===== src/rtl/alu_pkg.sv =====
// Shared ALU definitions: operation codes used by the ALU and the ALU decoder,
// plus the shifter mode type.
package alu_pkg;

   localparam int ALU_CTRL_W = 4;
   localparam int SHAMT_W    = 5;

   localparam logic [ALU_CTRL_W-1:0] ALU_ADD  = 4'b0010;
   localparam logic [ALU_CTRL_W-1:0] ALU_SUB  = 4'b0110;
   localparam logic [ALU_CTRL_W-1:0] ALU_AND  = 4'b1110;
   localparam logic [ALU_CTRL_W-1:0] ALU_OR   = 4'b0001;
   localparam logic [ALU_CTRL_W-1:0] ALU_XOR  = 4'b0011;
   localparam logic [ALU_CTRL_W-1:0] ALU_SLL  = 4'b0100;
   localparam logic [ALU_CTRL_W-1:0] ALU_SRL  = 4'b0101;
   localparam logic [ALU_CTRL_W-1:0] ALU_SRA  = 4'b1101;
   localparam logic [ALU_CTRL_W-1:0] ALU_SLT  = 4'b0111;
   localparam logic [ALU_CTRL_W-1:0] ALU_SLTU = 4'b1111;

   typedef enum logic [1:0] {
      SH_LEFT        = 2'd0,
      SH_RIGHT_LOG   = 2'd1,
      SH_RIGHT_ARITH = 2'd2
   } shift_mode_e;

endpackage : alu_pkg


===== src/rtl/alu_shifter.sv =====
// Barrel shifter for the ALU: left, logical right and arithmetic right shifts
// by a 5-bit amount.
module alu_shifter
   import alu_pkg::*;
#(
   parameter int WIDTH = 32
) (
   input  logic [WIDTH-1:0]   a,
   input  logic [SHAMT_W-1:0] shamt,
   input  shift_mode_e        mode,
   output logic [WIDTH-1:0]   y
);

   logic signed [WIDTH-1:0] a_s;

   assign a_s = a;

   // Select the shift direction and fill according to mode.
   always_comb begin
      y = '0;
      case (mode)
         SH_LEFT:        y = a << shamt;
         SH_RIGHT_LOG:   y = a >> shamt;
         SH_RIGHT_ARITH: y = a_s >>> shamt;
         default:        y = '0;
      endcase
   end

endmodule : alu_shifter


===== src/rtl/alu_unit.sv =====
// Combinational RV32I ALU with a Zero flag and a registered debug/trace copy
// of the result and flag.
module alu_unit
   import alu_pkg::*;
#(
   parameter int WIDTH = 32
) (
   input  logic                  clk,
   input  logic                  rst_n,
   input  logic [WIDTH-1:0]      A,
   input  logic [WIDTH-1:0]      B,
   input  logic [ALU_CTRL_W-1:0] alu_control,
   output logic [WIDTH-1:0]      alu_out,
   output logic                  Zero,
   output logic [WIDTH-1:0]      alu_out_q,
   output logic                  zero_q
);

   logic signed [WIDTH-1:0] a_s;
   logic signed [WIDTH-1:0] b_s;
   logic                    lt_signed;
   logic                    lt_unsigned;
   shift_mode_e             sh_mode;
   logic [WIDTH-1:0]        sh_y;
   logic [WIDTH-1:0]        alu_out_d;
   logic                    zero_d;

   // Direct signed compare so SLT is correct across the sign boundary
   // (the sign of A - B alone is wrong when the subtraction overflows).
   assign a_s         = A;
   assign b_s         = B;
   assign lt_signed   = (a_s < b_s);
   assign lt_unsigned = (A < B);

   // Pick the shifter mode from the operation code.
   always_comb begin
      sh_mode = SH_RIGHT_LOG;
      case (alu_control)
         ALU_SLL: sh_mode = SH_LEFT;
         ALU_SRA: sh_mode = SH_RIGHT_ARITH;
         default: sh_mode = SH_RIGHT_LOG;
      endcase
   end

   alu_shifter #(
      .WIDTH (WIDTH)
   ) u_shifter (
      .a     (A),
      .shamt (B[SHAMT_W-1:0]),
      .mode  (sh_mode),
      .y     (sh_y)
   );

   // Operation select; unused codes yield zero so Zero reads 1.
   always_comb begin
      alu_out = '0;
      case (alu_control)
         ALU_ADD:  alu_out = A + B;
         ALU_SUB:  alu_out = A - B;
         ALU_AND:  alu_out = A & B;
         ALU_OR:   alu_out = A | B;
         ALU_XOR:  alu_out = A ^ B;
         ALU_SLL:  alu_out = sh_y;
         ALU_SRL:  alu_out = sh_y;
         ALU_SRA:  alu_out = sh_y;
         ALU_SLT:  alu_out = {{(WIDTH-1){1'b0}}, lt_signed};
         ALU_SLTU: alu_out = {{(WIDTH-1){1'b0}}, lt_unsigned};
         default:  alu_out = '0;
      endcase
   end

   assign Zero = (alu_out == '0);

   // Next values for the debug copies are the current combinational outputs.
   always_comb begin
      alu_out_d = alu_out;
      zero_d    = Zero;
   end

   // Debug/trace register stage with asynchronous clear.
   always_ff @(posedge clk or negedge rst_n) begin
      if (!rst_n) begin
         alu_out_q <= '0;
         zero_q    <= 1'b0;
      end else begin
         alu_out_q <= alu_out_d;
         zero_q    <= zero_d;
      end
   end

endmodule : alu_unit


===== config.mk =====
export PLATFORM = ihp-sg13g2
export DESIGN_NAME = alu_unit
export DESIGN_NICKNAME = d
export VERILOG_FILES = /design/src/rtl/alu_pkg.sv /design/src/rtl/alu_shifter.sv /design/src/rtl/alu_unit.sv
export SDC_FILE = /design/constraint.sdc
export NUM_CORES = 1
export LEC_CHECK = 0
export ABC_AREA = 0
export BUFFER_PORTS_ARGS = -buffer_cell sg13g2_buf_2
export CORE_MARGIN = 20
export CORE_UTILIZATION = 63
export DETAILED_ROUTE_END_ITERATION = 16
export PLACE_DENSITY = 0.95
export SYNTH_ARGS = -nofsm -noshare
export SYNTH_HDL_FRONTEND = slang
export SYNTH_HIERARCHICAL = 1
export SYNTH_SLANG_ARGS = --single-unit

===== constraint.sdc =====
create_clock -name clk -period 5 [get_ports clk]
set_clock_uncertainty 0.2 [all_clocks]
set_input_delay 0.25 -clock clk [delete_from_list [all_inputs] [get_ports clk]]
set_output_delay 0.25 -clock clk [all_outputs]
set_load 0.01 [all_outputs]

===== ihp-sg13g2_excerpts/config.mk =====
# From ihp-sg13g2/config.mk (excerpt)
# A value set with ?= is a default, which the design's own settings replace.
export DONT_USE_CELLS += \
sg13g2_lgcp_1 \
sg13g2_sighold \
sg13g2_slgcp_1 \
sg13g2_dfrbp_2
export CORE_MARGIN ?= 17.5
export PLACE_DENSITY ?= 0.65
export MIN_ROUTING_LAYER    ?= Metal2
export MAX_ROUTING_LAYER    ?= Metal5

===== ihp-sg13g2_excerpts/tech.lef =====
# From ihp-sg13g2/lef/sg13g2_tech.lef (excerpt)
LAYER Metal1
  TYPE ROUTING ;
  DIRECTION HORIZONTAL ;
  PITCH 0.42 ;
  WIDTH 0.16 ;
END Metal1
LAYER Metal2
  TYPE ROUTING ;
  DIRECTION VERTICAL ;
  PITCH 0.48 ;
  WIDTH 0.20 ;
END Metal2
LAYER Metal3
  TYPE ROUTING ;
  DIRECTION HORIZONTAL ;
  PITCH 0.42 ;
  WIDTH 0.20 ;
END Metal3
LAYER Metal4
  TYPE ROUTING ;
  DIRECTION VERTICAL ;
  PITCH 0.48 ;
  WIDTH 0.20 ;
END Metal4
LAYER Metal5
  TYPE ROUTING ;
  DIRECTION HORIZONTAL ;
  PITCH 0.42 ;
  WIDTH 0.20 ;
END Metal5
# From ihp-sg13g2/lef/sg13g2_stdcell.lef (excerpt)
SITE CoreSite
  CLASS CORE ;
  SIZE 0.48 BY 3.78 ;
END CoreSite

===== ihp-sg13g2_excerpts/setRC.tcl =====
# From ihp-sg13g2/setRC.tcl (excerpt)
# kohm/um and pF/um, for estimates until the routed wires are extracted.
set_layer_rc -layer Metal2 -resistance 2.53519E-03 -capacitance 1.69121E-04
set_layer_rc -layer Metal3 -resistance 1.54329E-03 -capacitance 1.82832E-04
set_layer_rc -layer Metal4 -resistance 6.31424E-04 -capacitance 1.66454E-04
set_layer_rc -layer Metal5 -resistance 6.84051E-04 -capacitance 8.57431E-05
set_wire_rc -signal -resistance 2.07259E-03 -capacitance 1.73072E-04
set_wire_rc -clock -resistance 2.48603E-03 -capacitance 1.44812E-04

===== ihp-sg13g2_excerpts/cells.lib =====
/* Parts of the Liberty data used for synthesis and timing (excerpt, values as in the source). It
   holds, for a selection of cell families, the type with the most instances after synthesis of run
   1. Some cells of the worst setup path after synthesis of run 1 are included. Delay tables are
   given for some arcs of that path, cut to the rows and columns near its slews and loads. Where
   several tables fit an arc's edges, the slowest sets its delay; tables that set no delay on this
   path are left out. Other cells, attributes and tables are omitted. */
/* ihp-sg13g2/lib/sg13g2_stdcell_typ_1p20V_25C.lib */
library (sg13g2_stdcell_typ_1p20V_25C) {
  delay_model : table_lookup;
  capacitive_load_unit (1,pf);
  leakage_power_unit : "1pW";
  time_unit : "1ns";
  voltage_unit : "1V";
  nom_temperature : 25;
  nom_voltage : 1.2;
  operating_conditions (sg13g2_stdcell_typ_1p20V_25C) {
    process : 1;
    temperature : 25;
    voltage : 1.2;
  }
  lu_table_template (TIMING_DELAY_7x7ds1) {
    variable_1 : input_net_transition;
    variable_2 : total_output_net_capacitance;
  }
  cell (sg13g2_a21oi_1) {
    area : 9.072;
    cell_leakage_power : 114.477;
    pin (Y) {
      direction : "output";
      function : "!((A1*A2)+B1)";
      timing () {
        related_pin : "B1";
        timing_sense : negative_unate;
        timing_type : combinational;
        when : "(A1 * !A2)";
        cell_rise (TIMING_DELAY_7x7ds1) {
          index_1 ("0.0186, 0.0966");
          index_2 ("0.001, 0.0234");
          values ( \
            "0.0442518, 0.177882", \
            "0.0714742, 0.213119" \
          );
        }
      }
    }
    pin (A1) {
      direction : "input";
      capacitance : 0.00301392;
      rise_capacitance : 0.00298592;
      fall_capacitance : 0.00304192;
    }
    pin (A2) {
      direction : "input";
      capacitance : 0.00304949;
      rise_capacitance : 0.00309582;
      fall_capacitance : 0.00300316;
    }
    pin (B1) {
      direction : "input";
      capacitance : 0.00287829;
      rise_capacitance : 0.0029488;
      fall_capacitance : 0.00280779;
    }
  }
  cell (sg13g2_and4_1) {
    area : 14.5152;
    pin (X) {
      direction : "output";
      function : "(A*B*C*D)";
      timing () {
        related_pin : "B";
        timing_sense : positive_unate;
        timing_type : combinational;
        cell_rise (TIMING_DELAY_7x7ds1) {
          index_1 ("0.0186, 0.0966, 0.174");
          index_2 ("0.001, 0.0234, 0.039");
          values ( \
            "0.127583, 0.210797, 0.255763", \
            "0.157046, 0.240545, 0.285983", \
            "0.18056, 0.26552, 0.311143" \
          );
        }
      }
    }
    pin (A) {
      direction : "input";
      capacitance : 0.00236977;
      rise_capacitance : 0.0023564;
      fall_capacitance : 0.00238314;
    }
    pin (B) {
      direction : "input";
      capacitance : 0.00249579;
      rise_capacitance : 0.00253026;
      fall_capacitance : 0.00246131;
    }
    pin (C) {
      direction : "input";
      capacitance : 0.00249119;
      rise_capacitance : 0.00253497;
      fall_capacitance : 0.00244741;
    }
    pin (D) {
      direction : "input";
      capacitance : 0.00249915;
      rise_capacitance : 0.00255237;
      fall_capacitance : 0.00244592;
    }
  }
  cell (sg13g2_buf_1) {
    area : 7.2576;
    pin (X) {
      direction : "output";
      function : "A";
      timing () {
        related_pin : "A";
        timing_sense : positive_unate;
        timing_type : combinational;
        cell_rise (TIMING_DELAY_7x7ds1) {
          index_1 ("0.0186, 0.0966, 0.174, 0.3294, 0.6408");
          index_2 ("0.001, 0.0234, 0.039");
          values ( \
            "0.0497009, 0.115315, 0.158891", \
            "0.0829743, 0.149228, 0.192875", \
            "0.103788, 0.170779, 0.214343", \
            "0.132908, 0.202704, 0.246186", \
            "0.172056, 0.249008, 0.292117" \
          );
        }
      }
    }
    pin (A) {
      direction : "input";
      capacitance : 0.00226339;
      rise_capacitance : 0.00229273;
      fall_capacitance : 0.00223405;
    }
  }
  cell (sg13g2_mux2_1) {
    area : 18.144;
    cell_leakage_power : 246.339;
    pin (X) {
      direction : "output";
      function : "(!S*A0)+(S*A1)";
    }
    pin (A0) {
      direction : "input";
      capacitance : 0.00278055;
      rise_capacitance : 0.00282301;
      fall_capacitance : 0.00273808;
    }
    pin (A1) {
      direction : "input";
      capacitance : 0.00288461;
      rise_capacitance : 0.0029269;
      fall_capacitance : 0.00284232;
    }
    pin (S) {
      direction : "input";
      capacitance : 0.00505031;
      rise_capacitance : 0.00509659;
      fall_capacitance : 0.00500403;
    }
  }
  cell (sg13g2_nand2_1) {
    area : 7.2576;
    cell_leakage_power : 81.2456;
    pin (Y) {
      direction : "output";
      function : "!(A*B)";
      timing () {
        related_pin : "A";
        timing_sense : negative_unate;
        timing_type : combinational;
        cell_fall (TIMING_DELAY_7x7ds1) {
          index_1 ("0.0186, 0.0966, 0.174, 0.3294");
          index_2 ("0.001, 0.0234");
          values ( \
            "0.0301493, 0.124142", \
            "0.0529312, 0.165599", \
            "0.0657727, 0.201198", \
            "0.083334, 0.257155" \
          );
        }
      }
    }
    pin (A) {
      direction : "input";
      capacitance : 0.00288593;
      rise_capacitance : 0.00292764;
      fall_capacitance : 0.00284422;
    }
    pin (B) {
      direction : "input";
      capacitance : 0.00297812;
      rise_capacitance : 0.00309603;
      fall_capacitance : 0.0028602;
    }
  }
  cell (sg13g2_nor2_1) {
    area : 7.2576;
    cell_leakage_power : 82.9235;
    pin (Y) {
      direction : "output";
      function : "!(A+B)";
    }
    pin (A) {
      direction : "input";
      capacitance : 0.00304068;
      rise_capacitance : 0.00301218;
      fall_capacitance : 0.00306918;
    }
    pin (B) {
      direction : "input";
      capacitance : 0.00291906;
      rise_capacitance : 0.00299277;
      fall_capacitance : 0.00284534;
    }
  }
  cell (sg13g2_nor4_2) {
    area : 21.7728;
    pin (Y) {
      direction : "output";
      function : "!(A+B+C+D)";
      timing () {
        related_pin : "C";
        timing_sense : negative_unate;
        timing_type : combinational;
        cell_rise (TIMING_DELAY_7x7ds1) {
          index_1 ("0.0966, 0.174, 0.3294");
          index_2 ("0.001, 0.0468");
          values ( \
            "0.115165, 0.392629", \
            "0.13108, 0.416917", \
            "0.153907, 0.466131" \
          );
        }
      }
    }
    pin (A) {
      direction : "input";
      capacitance : 0.00575888;
      rise_capacitance : 0.00569235;
      fall_capacitance : 0.0058254;
    }
    pin (B) {
      direction : "input";
      capacitance : 0.00571716;
      rise_capacitance : 0.00569981;
      fall_capacitance : 0.0057345;
    }
    pin (C) {
      direction : "input";
      capacitance : 0.00567206;
      rise_capacitance : 0.00570015;
      fall_capacitance : 0.00564397;
    }
    pin (D) {
      direction : "input";
      capacitance : 0.00553397;
      rise_capacitance : 0.00571868;
      fall_capacitance : 0.00534926;
    }
  }
  cell (sg13g2_o21ai_1) {
    area : 9.072;
    cell_leakage_power : 126.64;
    pin (Y) {
      direction : "output";
      function : "!((A1+A2)*B1)";
    }
    pin (A1) {
      direction : "input";
      capacitance : 0.00337155;
      rise_capacitance : 0.00346418;
      fall_capacitance : 0.00327892;
    }
    pin (A2) {
      direction : "input";
      capacitance : 0.0033406;
      rise_capacitance : 0.00352754;
      fall_capacitance : 0.00315366;
    }
    pin (B1) {
      direction : "input";
      capacitance : 0.00320963;
      rise_capacitance : 0.00329962;
      fall_capacitance : 0.00311964;
    }
  }
  cell (sg13g2_or4_1) {
    area : 14.5152;
    pin (X) {
      direction : "output";
      function : "(A+B+C+D)";
      timing () {
        related_pin : "C";
        timing_sense : positive_unate;
        timing_type : combinational;
        cell_fall (TIMING_DELAY_7x7ds1) {
          index_1 ("0.0186, 0.0966, 0.174");
          index_2 ("0.001, 0.0234, 0.039");
          values ( \
            "0.166238, 0.252877, 0.294672", \
            "0.191865, 0.279143, 0.320768", \
            "0.213231, 0.301363, 0.343039" \
          );
        }
      }
    }
    pin (A) {
      direction : "input";
      capacitance : 0.00258785;
      rise_capacitance : 0.00260102;
      fall_capacitance : 0.00257468;
    }
    pin (B) {
      direction : "input";
      capacitance : 0.00249715;
      rise_capacitance : 0.00253225;
      fall_capacitance : 0.00246206;
    }
    pin (C) {
      direction : "input";
      capacitance : 0.00246439;
      rise_capacitance : 0.00251537;
      fall_capacitance : 0.00241342;
    }
    pin (D) {
      direction : "input";
      capacitance : 0.00238229;
      rise_capacitance : 0.00248657;
      fall_capacitance : 0.00227801;
    }
  }
  cell (sg13g2_xor2_1) {
    area : 14.5152;
    pin (X) {
      direction : "output";
      function : "(A^B)";
      timing () {
        related_pin : "A";
        timing_sense : positive_unate;
        timing_type : combinational;
        when : "!B";
        cell_fall (TIMING_DELAY_7x7ds1) {
          index_1 ("0.0186, 0.0966, 0.174");
          index_2 ("0.001, 0.0234");
          values ( \
            "0.0876569, 0.14919", \
            "0.116582, 0.179129", \
            "0.136023, 0.200303" \
          );
        }
      }
    }
    pin (A) {
      direction : "input";
      capacitance : 0.00574527;
      rise_capacitance : 0.00581365;
      fall_capacitance : 0.00567688;
    }
    pin (B) {
      direction : "input";
      capacitance : 0.00513561;
      rise_capacitance : 0.00521677;
      fall_capacitance : 0.00505445;
    }
  }
}

# Word level (Yosys, flattened, before mapping)
# Cells that the tools add are included.
[totals]
reg_bits = 33
inputBits = 70
elab_cells = 30
[op_classes]
n_bitwise = 3
order_cmp = 2
reduce_logical = 3
eq_ne = 12
shift = 3
addsub = 2
mux = 3
[op_table]
columns = ["cell", "count"]
rows = [
  ["one-hot mux 32 bit (8 select lines)", 1],
  ["one-hot mux 32 bit (3 select lines)", 1],
  ["< comparator 32 bit", 2],
  ["adder 32 bit", 1],
  ["AND 32 bit", 1],
  ["zero test 32 bit", 1],
  ["OR 32 bit", 1],
  ["left shift 32 x 5 -> 32 bit", 1],
  ["right shift 32 x 5 -> 32 bit", 1],
  [">>> shifter 32 x 5 -> 32 bit", 1],
  ["subtractor 32 bit", 1],
  ["bitwise XOR 32 bit", 1],
  ["== test 4 x 3 -> 1 bit (second input constant)", 4],
  ["== test 4 bit (second input constant)", 3],
  ["== test 4 x 2 -> 1 bit (second input constant)", 2],
  ["== test 4 x 1 -> 1 bit (second input constant)", 1],
  ["one-hot mux 2 bit (2 select lines)", 1],
  ["OR reduction 3 bit", 1],
  ["== test 2 x 1 -> 1 bit (second input constant)", 1],
  ["== test 2 bit (second input constant)", 1],
  ["zero test 2 bit", 1],
]

# Depth between registers and ports, before layout
# Gate-level depths: netlist of run 1.
[logic_depth]
word_depth = 6
depth_mapped = 27
mapped_depth_nobuf = 20

# By module
# Netlist of run 1, hierarchy kept.
[modules_own_cells]
columns = ["module", "instances", "area_each_um2", "cells_each"]
rows = [
  ["alu_unit", 1, 11309.8, 1020],
  ["alu_shifter", 1, 6853.9, 482],
]

# Least setup slack after synthesis of run 1
# No wires, ideal clock.
[synth_timing]
path_kind = "input to output"
start = "in alu_control[2]"
end = "out Zero"
setup_slack_ps = 793
path_stages = 27
arrival_time_ps = 3757
path_buffers = 8
required_time_ps = 4550
path_cell_list = "buf_1 -> inv_1 -> buf_1 -> nor3_1 -> buf_1 -> buf_1 -> buf_1 -> nand2_1 -> buf_8 -> xor2_1 -> buf_1 -> and2_1 -> buf_2 -> a22oi_1 -> a21oi_1 -> a21oi_1 -> o21ai_1 -> a221oi_1 -> and3_1 -> nand4_1 -> nor4_1 -> nand4_1 -> or4_1 -> nor4_1 -> and4_1 -> nand4_1 -> nor4_2"
[synth_between]
elab_chain_cells = 6
elab_cells_between_ends = 18
cone_classes = "12 x eq/ne; 3 x mux; 3 x reduce/logical"
[synth_rtl]
columns = ["element", "line_no", "source"]
rows = [
  ["start: declaration", "alu_unit.sv:12", "input logic [ALU_CTRL_W-1:0] alu_control,"],
  ["== test 4 bit or == test 4 x 3 -> 1 bit (tied branches)", "alu_unit.sv:38", "case (alu_control)"],
  ["one-hot mux 2 bit (2 select lines) *", "alu_unit.sv:38", ""],
  ["via sh_mode[0]", "alu_unit.sv:23", "shift_mode_e sh_mode;"],
  ["== test 2 bit (tied with other cells)", "alu_shifter.sv:21", "case (mode)"],
  ["one-hot mux 32 bit (3 select lines) *", "alu_shifter.sv:21", ""],
  ["via sh_y[2]", "alu_unit.sv:24", "logic [WIDTH-1:0] sh_y;"],
  ["one-hot mux 32 bit (8 select lines) *", "alu_unit.sv:57", "case (alu_control)"],
  ["zero test 32 bit *", "alu_unit.sv:72", "assign Zero = (alu_out == '0);"],
  ["end: declaration", "alu_unit.sv:14", "output logic Zero,"],
]
# Mark *: on every way through the listed nets, which the timed path passes. The rest lies on a longest branch.

# Worst setup path in the final report of run 1
[layout_timing]
start = "in B[0]"
end = "out Zero"
[layout_between]
elab_chain_cells = 4
elab_cells_between_ends = 13
cone_classes = "2 x add/sub; 2 x order compare; 3 x shift; 2 x mux; 3 x bitwise; 1 x reduce/logical"
[layout_rtl]
columns = ["element", "line_no", "source"]
rows = [
  ["start: declaration", "alu_unit.sv:11", "input logic [WIDTH-1:0] B,"],
  [">>> shifter 32 x 5 -> 32 bit (tied with other cells)", "alu_shifter.sv:24", "SH_RIGHT_ARITH: y = a_s >>> shamt;"],
  ["one-hot mux 32 bit (3 select lines) *", "alu_shifter.sv:21", ""],
  ["via sh_y[8]", "alu_unit.sv:24", ""],
  ["one-hot mux 32 bit (8 select lines) *", "alu_unit.sv:57", ""],
  ["zero test 32 bit *", "alu_unit.sv:72", ""],
]
# Marked as above.

# Use of the excerpt's cells after synthesis of run 1
[synth_cells_by_type]
columns = ["lib_cell", "count", "area_um2"]
rows = [
  ["nand2_1", 161, 1168.5],
  ["o21ai_1", 159, 1442.4],
  ["mux2_1", 123, 2231.7],
  ["a21oi_1", 119, 1079.6],
  ["nor2_1", 114, 827.4],
  ["buf_1", 71, 515.3],
  ["xor2_1", 24, 348.4],
  ["and4_1", 11, 159.7],
  ["or4_1", 7, 101.6],
  ["nor4_2", 2, 43.5],
  ["types not in the excerpt (28)", 711, 10245.7],
  ["total", 1502, 18163.7],
]

# Cell delays on the worst setup path before layout of run 1
# No wires, ideal clock.
[synth_launch]
path_kind = "input to output"
input_arrival_ns = 0.2500
[synth_path_arcs]
columns = ["lib_cell", "pins", "edges", "in_slew_ns", "output_load_pF", "arc_delay_ns", "t_out_ns"]
rows = [
  ["buf_1", "A->X", "rise->rise", 0.0000, 0.0284, 0.1211, 0.3711],
  ["inv_1", "A->Y", "rise->fall", 0.1236, 0.0081, 0.0708, 0.4419],
  ["buf_1", "A->X", "fall->fall", 0.0501, 0.0284, 0.1329, 0.5748],
  ["nor3_1", "B->Y", "fall->rise", 0.0949, 0.0238, 0.3017, 0.8765],
  ["buf_1", "A->X", "rise->rise", 0.3283, 0.0302, 0.2215, 1.0980],
  ["buf_1", "A->X", "rise->rise", 0.1332, 0.0300, 0.1778, 1.2758],
  ["buf_1", "A->X", "rise->rise", 0.1308, 0.0311, 0.1803, 1.4561],
  ["nand2_1", "A->Y", "rise->fall", 0.1353, 0.0084, 0.1004, 1.5566],
  ["buf_8", "A->X", "fall->fall", 0.0784, 0.0325, 0.1028, 1.6593],
  ["xor2_1", "A->X", "fall->fall", 0.0296, 0.0022, 0.0951, 1.7544],
  ["buf_1", "A->X", "fall->fall", 0.0372, 0.0273, 0.1248, 1.8792],
  ["and2_1", "A->X", "fall->fall", 0.0916, 0.0026, 0.0918, 1.9710],
  ["[3 not listed]", "-", "-", "-", "-", "-", "-"],
  ["a21oi_1", "B1->Y", "fall->rise", 0.0512, 0.0033, 0.0697, 2.2808],
  ["o21ai_1", "B1->Y", "rise->fall", 0.0596, 0.0030, 0.0508, 2.3316],
  ["a221oi_1", "A1->Y", "fall->rise", 0.0436, 0.0026, 0.1300, 2.4616],
  ["and3_1", "C->X", "rise->rise", 0.1037, 0.0061, 0.1511, 2.6127],
  ["nand4_1", "C->Y", "rise->fall", 0.0444, 0.0027, 0.1016, 2.7143],
  ["nor4_1", "D->Y", "fall->rise", 0.0880, 0.0031, 0.1186, 2.8330],
  ["nand4_1", "D->Y", "rise->fall", 0.1230, 0.0024, 0.1264, 2.9594],
  ["or4_1", "C->X", "fall->fall", 0.0848, 0.0030, 0.1956, 3.1550],
  ["nor4_1", "C->Y", "fall->rise", 0.0421, 0.0025, 0.1231, 3.2781],
  ["and4_1", "B->X", "rise->rise", 0.1124, 0.0031, 0.1698, 3.4479],
  ["nand4_1", "D->Y", "rise->fall", 0.0403, 0.0056, 0.1272, 3.5751],
  ["nor4_2", "C->Y", "fall->rise", 0.1113, 0.0114, 0.1816, 3.7567],
]
[synth_capture]
arrival_time_ns = 3.7567
required_time_ns = 4.5500
setup_slack_ns = 0.7933

==> results of run 1 <==
-- worst max-delay path: stages --
cell and delay (ns):
buf_2 0.14, buf_2 0.20, buf_2 0.15, buf_1 0.22, mux2_1 0.24, mux4_1 0.23
mux2_1 0.14, and2_1 0.09, a221oi_1 0.10, o21ai_1 0.10, a22oi_1 0.10, nand4_1 0.17
nor4_1 0.32, nand4_1 0.20, or4_1 0.25, nor4_1 0.24, and4_1 0.22, nand4_1 0.14
nor4_2 0.16, buf_2 0.12
-- per-stage QoR --
step | setup WS [ns] | utilization, %
floorplan | 0.7933 | -
global route | 0.5350 | 67.47
global placement | 1.021 | 66.58
finish | 0.7569 | 67.47
detailed placement | 0.8804 | 66.58
CTS | 0.8695 | 67.47
-- flip-flops by register name, indices dropped and copies added (netlist names) --
| name | flops |
|---|---|
| alu_out_q | 32 |
| zero_q | 1 |
-- synth_stat cells (all sizes together) --
| cell | number | area, sq um |
|---|---|---|
| a21o | 37 | 469.9 |
| a21oi | 121 | 1109 |
| a221oi | 58 | 841.9 |
| a22oi | 54 | 585.8 |
| and2 | 46 | 417.3 |
| and3 | 19 | 241.3 |
| and4 | 11 | 159.7 |
| buf | 156 | 1829 |
| dfrbpq | 33 | 1617 |
| inv | 63 | 352.0 |
| mux2 | 123 | 2232 |
| mux4 | 43 | 1638 |
| nand2 | 164 | 1201 |
| nand2b | 41 | 377.4 |
| nand3 | 57 | 517.1 |
| nand3b | 5 | 63.50 |
| nand4 | 31 | 337.5 |
| nor2 | 116 | 849.1 |
| nor2b | 23 | 208.7 |
| nor3 | 39 | 353.8 |
| nor4 | 14 | 174.2 |
| o21ai | 159 | 1442 |
| or2 | 23 | 208.7 |
| or3 | 12 | 154.2 |
| or4 | 7 | 101.6 |
| xnor2 | 23 | 333.8 |
| xor2 | 24 | 348.4 |
-- path summary, 6_finish.rpt --
check                      start                 endpoint  cells past startpoint
max                         B[0]                     Zero                     20
min                        rst_n   alu_out_q[6]$_DFF_PN0_                      1
max in group asynchronous  rst_n  alu_out_q[28]$_DFF_PN0_                      3
min in group clk           B[19]  alu_out_q[19]$_DFF_PN0_                      3
-- cells by family after synthesis --
family,after synthesis,synth area share [%]
and+or+nand+nor,608,29.54
AOI/OAI and AO/OA,429,24.49
buffers and inverters,219,12.01
muxes,166,21.31
xor gates and xnor gates,47,3.756
DFF,33,8.900
-- routing by layer --
metal | track usage, % | share of wire [%] | vias to the layer above
Metal3 | 23.77 | 43 | 1262
Metal5 | 0.6366 | 2.1 | -
Metal1 | - | - | 5825
Metal2 | 37.95 | 41 | 5917
Metal4 | 1.236 | 13 | 109
-- power by group --
part | switching [uW] | internal (uW)
registers | 4.23 | 394
logic | 437 | 295
clock network | 87.7 | 136
total | 529 | 826
-- layout make-up --
class	instances	area share (%)
Timing Repair Buffer	300	12.76
Multi-Input combinational cell	1250	75.57
Inverter	63	1.851
Clock buffer	9	1.117
Sequential cell	33	8.503
Clock inverter	7	0.2004
==> impl_metrics.tcl, run 1 <==
set metrics [dict create \
    syn_to_final_growth_pct 4.664 \
    synth.avg_cell_area_sq_um 12.09 \
    rows 44 \
    num_io_pins 136 \
    outcome "completed" \
    fmax_ghz 0.2357 \
    fin_nets 1727 \
    ant_nets 0 \
    irDropWorstVdd_mv 1.544 \
    yosysSeqAreaShare_pct 8.900 \
    cts_root_buf "buf_8" \
    final.setup.tns_ns 0 \
    num_antenna_cells 0 \
    core_area_sq_um 28180 \
    cts_hold_buf 0 \
    fillers 1466 \
    ctsResizeCount 0 \
    worst_pin_slew_ns 0.6902 \
    synthesis.nets 1572 \
    yosys_warnings 4 \
    htree_levels 3 \
    metal3_length_um 23200 \
    die_y_um 209.8 \
    whs_ns 0.09036 \
    slew_violations 0 \
    grt_max_degree 9 \
    globalRouteOverflowTotal 0 \
    synthCells 1502 \
    finalWirelength_um 53370 \
    slew_headroom_pct 72.47 \
    regArea_sq_um 1617 \
    cts_tree "built" \
    first_global_vias 11590 \
    finalHoldViolCount 0 \
    multiInputGateArea_sq_um 14370 \
    grt_pass1_wl_um 80510 \
    drt_first_pass_iters 5 \
    start_kind "input pin" \
    synth_seq_cells 33 \
    fin_crit_sh_pct 84.86 \
    rsz0062_at_grt "false" \
    dp_hpwl_um 44300 \
    final.min_clock_period_ns 4.243 \
    dieArea_sq_um 44020 \
    drv_fanout 0 \
    cts.sinks 33 \
    antenna_found_initial 0 \
    setup_viol 0 \
    gp_congestion 0.6492 \
    place_area_sq_um 18760 \
    final_cell_mix "buf_1, nand2_1, o21ai_1" \
    cp.arrival_ns 3.79 \
    drive_above_1_share_pct 9.747 \
    p_leak_uw 0.6788 \
    wire_per_inst_um 32.11 \
    wl_metal2_um 22130 \
    dr_total_vias 13110 \
    power.total_uw 1356 \
    start_util_pct 64.46 \
    die_w_um 209.8 \
    stdcell_count 1662 \
    clock_path_buffers 2 \
    power-per-cell-area_nw_per_um2 71.30 \
    crit_type "in2out" \
    fin_area_sq_um 19010 \
    netlist_area_sq_um 18170 \
    metal4_length_um 6922 \
    dp.cells 1646 \
    cp_data_required_time_ns 4.55 \
    drc 0 \
    drt_iter0_markers 1749 \
    final_common_cell "buf_1" \
    vias_per_cell 7.890 \
    taps 0 \
    path_max_fanout 8 \
    post-cts-setup-buffers 0 \
    portBuffers 135 \
    min_path_type "in2async" \
    clkTransAtPathRegs_ns 0.03 \
    endpoint_kind "primary output" \
    grt_use_total_pct 15.49 \
    cts_made_buffers 9 \
    ys_types 38 \
    drv_cap 0 \
]
No activity file was read; power rests on OpenSTA's default activity.
==> run 2, diff against run 1 <==
clock period = 4.45 ns   (was 5 ns; I/O delays follow)
==> run 2 against run 1 <==
  * Utilization grew 0.058 points
  * Routed wire length is essentially flat
  * Worst setup slack lost 0.50 ns
  * Largest power group unchanged
  * First-iteration DRC count shrank 4.1%
==> impl_metrics.tcl, run 2 (same netlist as run 1, synthesis figures left out) <==
set metrics [dict create \
    power.total_uw 1522 \
    antenna_found_initial 0 \
    path_max_fanout 7 \
    stdcell_count 1664 \
    p_sw_uw 592.5 \
    taps 0 \
    fin_crit_sh_pct 94.21 \
    clock_path_buffers 2 \
    rows 44 \
    dp_hpwl_um 44430 \
    top_regs "alu_out_q (32), zero_q (1)" \
    finish.utilization_pct 67.53 \
    dp.cells 1648 \
    top_usage_layer "Metal2" \
    final_common_cell "buf_1" \
    metal3_length_um 23240 \
    finalHoldViolCount 0 \
    gp_congestion 0.6419 \
    die_w_um 209.8 \
    cellInternalPower_uw 928.7 \
    start_kind "input pin" \
    drc 0 \
    setup_viol 0 \
    dieArea_sq_um 44020 \
    dr_total_vias 13120 \
    globalRouteOverflowTotal 0 \
    min_path_type "in2async" \
    swShare_pct 38.93 \
    num_antenna_cells 0 \
    final.min_clock_period_ns 4.192 \
    die_y_um 209.8 \
    drt_iter0_markers 1677 \
    slew_violations 0 \
    ant_nets 0 \
    wl_metal2_um 21980 \
    first_global_vias 11700 \
    clockPowerShare_pct 16.4 \
    irDropWorstVdd_mv 1.656 \
    seq_power_share_pct 29.4 \
    cts_root_buf "buf_8" \
    vias_per_cell 7.886 \
    finalWirelength_um 53400 \
    fin_nets 1729 \
    clkTransAtPathRegs_ns 0.03 \
    cts_made_buffers 9 \
    core_area_sq_um 28180 \
    ctsResizeCount 0 \
    portBuffers 135 \
    post-cts-setup-buffers 0 \
    metal4_length_um 7173 \
    final.setup.tns_ns 0 \
    drv_fanout 0 \
    grt_max_degree 9 \
    start_util_pct 64.46 \
    rsz0062_at_grt "false" \
    cts_tree "built" \
    num_io_pins 136 \
    worst_pin_slew_ns 0.5741 \
    p_leak_uw 0.6803 \
    final_cell_mix "buf_1, nand2_1, o21ai_1" \
    grtUsagemetal2_pct 37.25 \
    combPwrFrac_pct 54.2 \
    cp.arrival_ns 3.77 \
    htree_levels 3 \
    use_metal4_pct 1.768 \
    grt_pass1_wl_um 80290 \
    wire_per_inst_um 32.09 \
    power-per-cell-area_nw_per_um2 79.98 \
    drv_cap 0 \
    cp_data_required_time_ns 4.03 \
    crit_type "in2out" \
    cts.sinks 33 \
    cts_hold_buf 0 \
    use_metal3_pct 23.95 \
    drt_first_pass_iters 6 \
    syn_to_final_growth_pct 4.754 \
    worstSetupStartpoint "alu_control[3]" \
    drive_above_1_share_pct 9.796 \
    endpoint_kind "primary output" \
    outcome "completed" \
    largest_reg_flops 32 \
    max_flop_register "alu_out_q" \
    grt_use_total_pct 15.44 \
    fmax_ghz 0.2385 \
    slew_headroom_pct 77.10 \
]
run 2: cell types whose count changed in the layout (fill, tap and decap cells not counted), sizes merged:
cell,before,now
buf,309,311
run 2: area by class of cell:
cell class	count	area, sq um
clock buffer	9	212.3
inverter	63	352.0
multi-input combinational	1250	14370
fill	1449	9152
timing repair buffer	302	2442
clock inverter	7	38.10
sequential	33	1617
run 2: worst max-delay path, stage by stage:
cell and delay (ns):
buf_2 0.11, inv_1 0.12, nor2_1 0.06, nor3_1 0.16, nand2_1 0.26, xnor2_1 0.24
nor2_1 0.09, a221oi_1 0.28, inv_2 0.08, a21oi_1 0.08, o21ai_1 0.07, a221oi_1 0.15
and2_1 0.13, nand4_1 0.18, nor4_1 0.30, nand4_1 0.18, or4_1 0.22, nor4_1 0.22
and4_1 0.21, nand4_1 0.14, nor4_2 0.15, buf_2 0.12
run 2: power by group through the flow:
stage / logic, uW / registers, uW / clock network (uW)
final: 825 / 448 / 249
after CTS: 799 / 448 / 252
after detailed placement: 796 / 451 / 0
after global routing: 876 / 450 / 265
after global placement: 770 / 451 / 0
after floorplan: 566 / 459 / 0
run 2: metal layers:
layer   vias up  share of wire [%]
Metal4      144                 13
Metal1     5825                  -
Metal5        -                1.9
Metal2     5873                 41
Metal3     1280                 44
run 2: worst paths after layout:
| kind | endpoint | slack, ns | cells past startpoint |
|---|---|---|---|
| max | Zero | 0.26 | 22 |
| min | alu_out_q[21]$_DFF_PN0_ | 0.08 | 1 |
| max in group asynchronous | alu_out_q[20]$_DFF_PN0_ | 3.49 | 3 |
| min in group clk | alu_out_q[19]$_DFF_PN0_ | 0.19 | 3 |
run 2: through the flow:
| stage | worst slack, ns | cell area [sq um] | hold WS, ns |
|---|---|---|---|
| after global placement | 0.5423 | 18780 | 0.2512 |
| final | 0.2575 | 19030 | 0.07658 |
| after detailed placement | 0.4051 | 18780 | 0.2510 |
| after global routing | 0.03903 | 19030 | 0.06396 |
| after CTS | 0.3988 | 19030 | 0.06996 |
| after floorplan | 0.2983 | 18170 | 0.1195 |
==> run 3, diff against run 2 <==
CORE_ASPECT_RATIO = 1.25   (was unset)
==> run 3 against run 2 <==
  * Sequential power about the same
  * Cell count up 0.24%
  * Flip-flop and latch count unchanged
  * Via count down 0.14%
  * Critical path depth down 1
  * Design area up 0.15%
  * Global-route usage up 0.42 points
  * Clock-buffer cell count unchanged
  * Power about the same
  * Clock power about the same
  * Worst hold slack worse by 0.019 ns
  * Largest cell class unchanged
==> impl_metrics.tcl, run 3 (same netlist as run 1, synthesis figures left out) <==
set metrics [dict create \
    outcome "completed" \
    max_flop_register "alu_out_q" \
    power.total_uw 1521 \
    drv_cap 0 \
    first_global_vias 11670 \
    fin_nets 1733 \
    final_cell_mix "buf_1, nand2_1, o21ai_1" \
    dr_total_vias 13100 \
    dieArea_sq_um 44100 \
    taps 0 \
    crit_type "in2out" \
    start_kind "input pin" \
    syn_to_final_growth_pct 4.914 \
    slew_headroom_pct 68.66 \
    dp_hpwl_um 45120 \
    metal4_length_um 8887 \
    path_max_fanout 8 \
    clock_path_buffers 2 \
    vias_per_cell 7.856 \
    min_path_type "in2async" \
    endpoint_kind "primary output" \
    portBuffers 135 \
    final.setup.tns_ns 0 \
    p_leak_uw 0.6669 \
    fmax_ghz 0.2474 \
    drt_iter0_markers 1375 \
    drive_above_1_share_pct 9.772 \
    cts_made_buffers 9 \
    regArea_sq_um 1617 \
    multiInputGateArea_sq_um 14370 \
    cts_tree "built" \
    final.min_clock_period_ns 4.042 \
    ant_nets 0 \
    cp_data_required_time_ns 4.03 \
    top_regs "alu_out_q (32), zero_q (1)" \
    post-cts-setup-buffers 0 \
    fin_crit_sh_pct 90.83 \
    rsz0062_at_grt "false" \
    cts_root_buf "buf_8" \
    grt_pass1_wl_um 80960 \
    place_area_sq_um 18810 \
    antenna_found_initial 0 \
    num_io_pins 136 \
    drt_first_pass_iters 5 \
    fillers 1475 \
    rows 49 \
    core_area_sq_um 28090 \
    finalHoldViolCount 0 \
    drc 0 \
    final_common_cell "buf_1" \
    finalWirelength_um 53920 \
    cp.arrival_ns 3.62 \
    die_w_um 191.9 \
    start_util_pct 64.66 \
    htree_levels 3 \
    place_ws_ns 0.4867 \
    largest_reg_flops 32 \
    worst_slack_ns 0.4081 \
    wl_metal2_um 22500 \
    clkTransAtPathRegs_ns 0.03 \
    highest_layer "Metal5" \
    globalRouteOverflowTotal 0 \
    ctsResizeCount 0 \
    setup_viol 0 \
    worst_pin_slew_ns 0.7858 \
    drv_fanout 0 \
    gp_congestion 0.6995 \
    num_antenna_cells 0 \
    cts_hold_buf 0 \
    cts.sinks 33 \
    slew_violations 0 \
    grt_max_degree 9 \
    metal3_length_um 22050 \
    finish.utilization_pct 67.84 \
    grt_use_total_pct 15.86 \
    wire_per_inst_um 32.33 \
    die_y_um 229.9 \
    irDropWorstVdd_mv 2.144 \
    power-per-cell-area_nw_per_um2 79.83 \
    fin_area_sq_um 19060 \
]
[run 3: worst max path at each step]
stage          depth (start not counted)    to  slack (ns)            from
2_1_floorplan                         27  Zero        0.30  alu_control[2]
3_3_place_gp                          21  Zero        0.59  alu_control[2]
3_5_place_dp                          21  Zero        0.49  alu_control[2]
4_1_cts                               21  Zero        0.48  alu_control[2]
5_1_grt                               22  Zero        0.13  alu_control[3]
6_report                              21  Zero        0.41  alu_control[2]
[run 3: metrics by stage]
stage               cells  hold slack (ns)
floorplan            1502           0.1195
global route         1668          0.04386
global placement     1652           0.2268
detailed placement   1652           0.2262
CTS                  1668          0.04313
finish               1668          0.05762
[run 3: worst max-delay path, cell delays in order]
cell and delay (ns):
buf_2 0.14, inv_1 0.13, nor3_1 0.14, nand2_1 0.21
xnor2_1 0.19, nor2_1 0.09, a221oi_1 0.32, inv_2 0.10
a21oi_1 0.09, o21ai_1 0.06, a221oi_1 0.14, and2_1 0.13
nand4_1 0.14, nor4_1 0.22, nand4_1 0.17, or4_1 0.21
nor4_1 0.26, and4_1 0.23, nand4_1 0.14, nor4_2 0.16
buf_2 0.12
[run 3: power by group]
part / internal (uW) / switching [uW]
Sequential: 443 / 5.40
Clock: 153 / 96.8
Combinational: 333 / 489
[run 3: area by class of cell]
class	count	area share, %
Multi-Input combinational cell	1250	75.39
Timing Repair Buffer	306	12.97
Sequential cell	33	8.482
Inverter	63	1.847
Clock buffer	9	1.114
Clock inverter	7	0.1999
[run 3: per-layer routing]
| metal | vias to the layer above | track usage (%) |
|---|---|---|
| Metal1 | 5838 | - |
| Metal2 | 5836 | 40.89 |
| Metal3 | 1353 | 22.41 |
| Metal4 | 77 | 2.613 |
| Metal5 | - | 0.03194 |
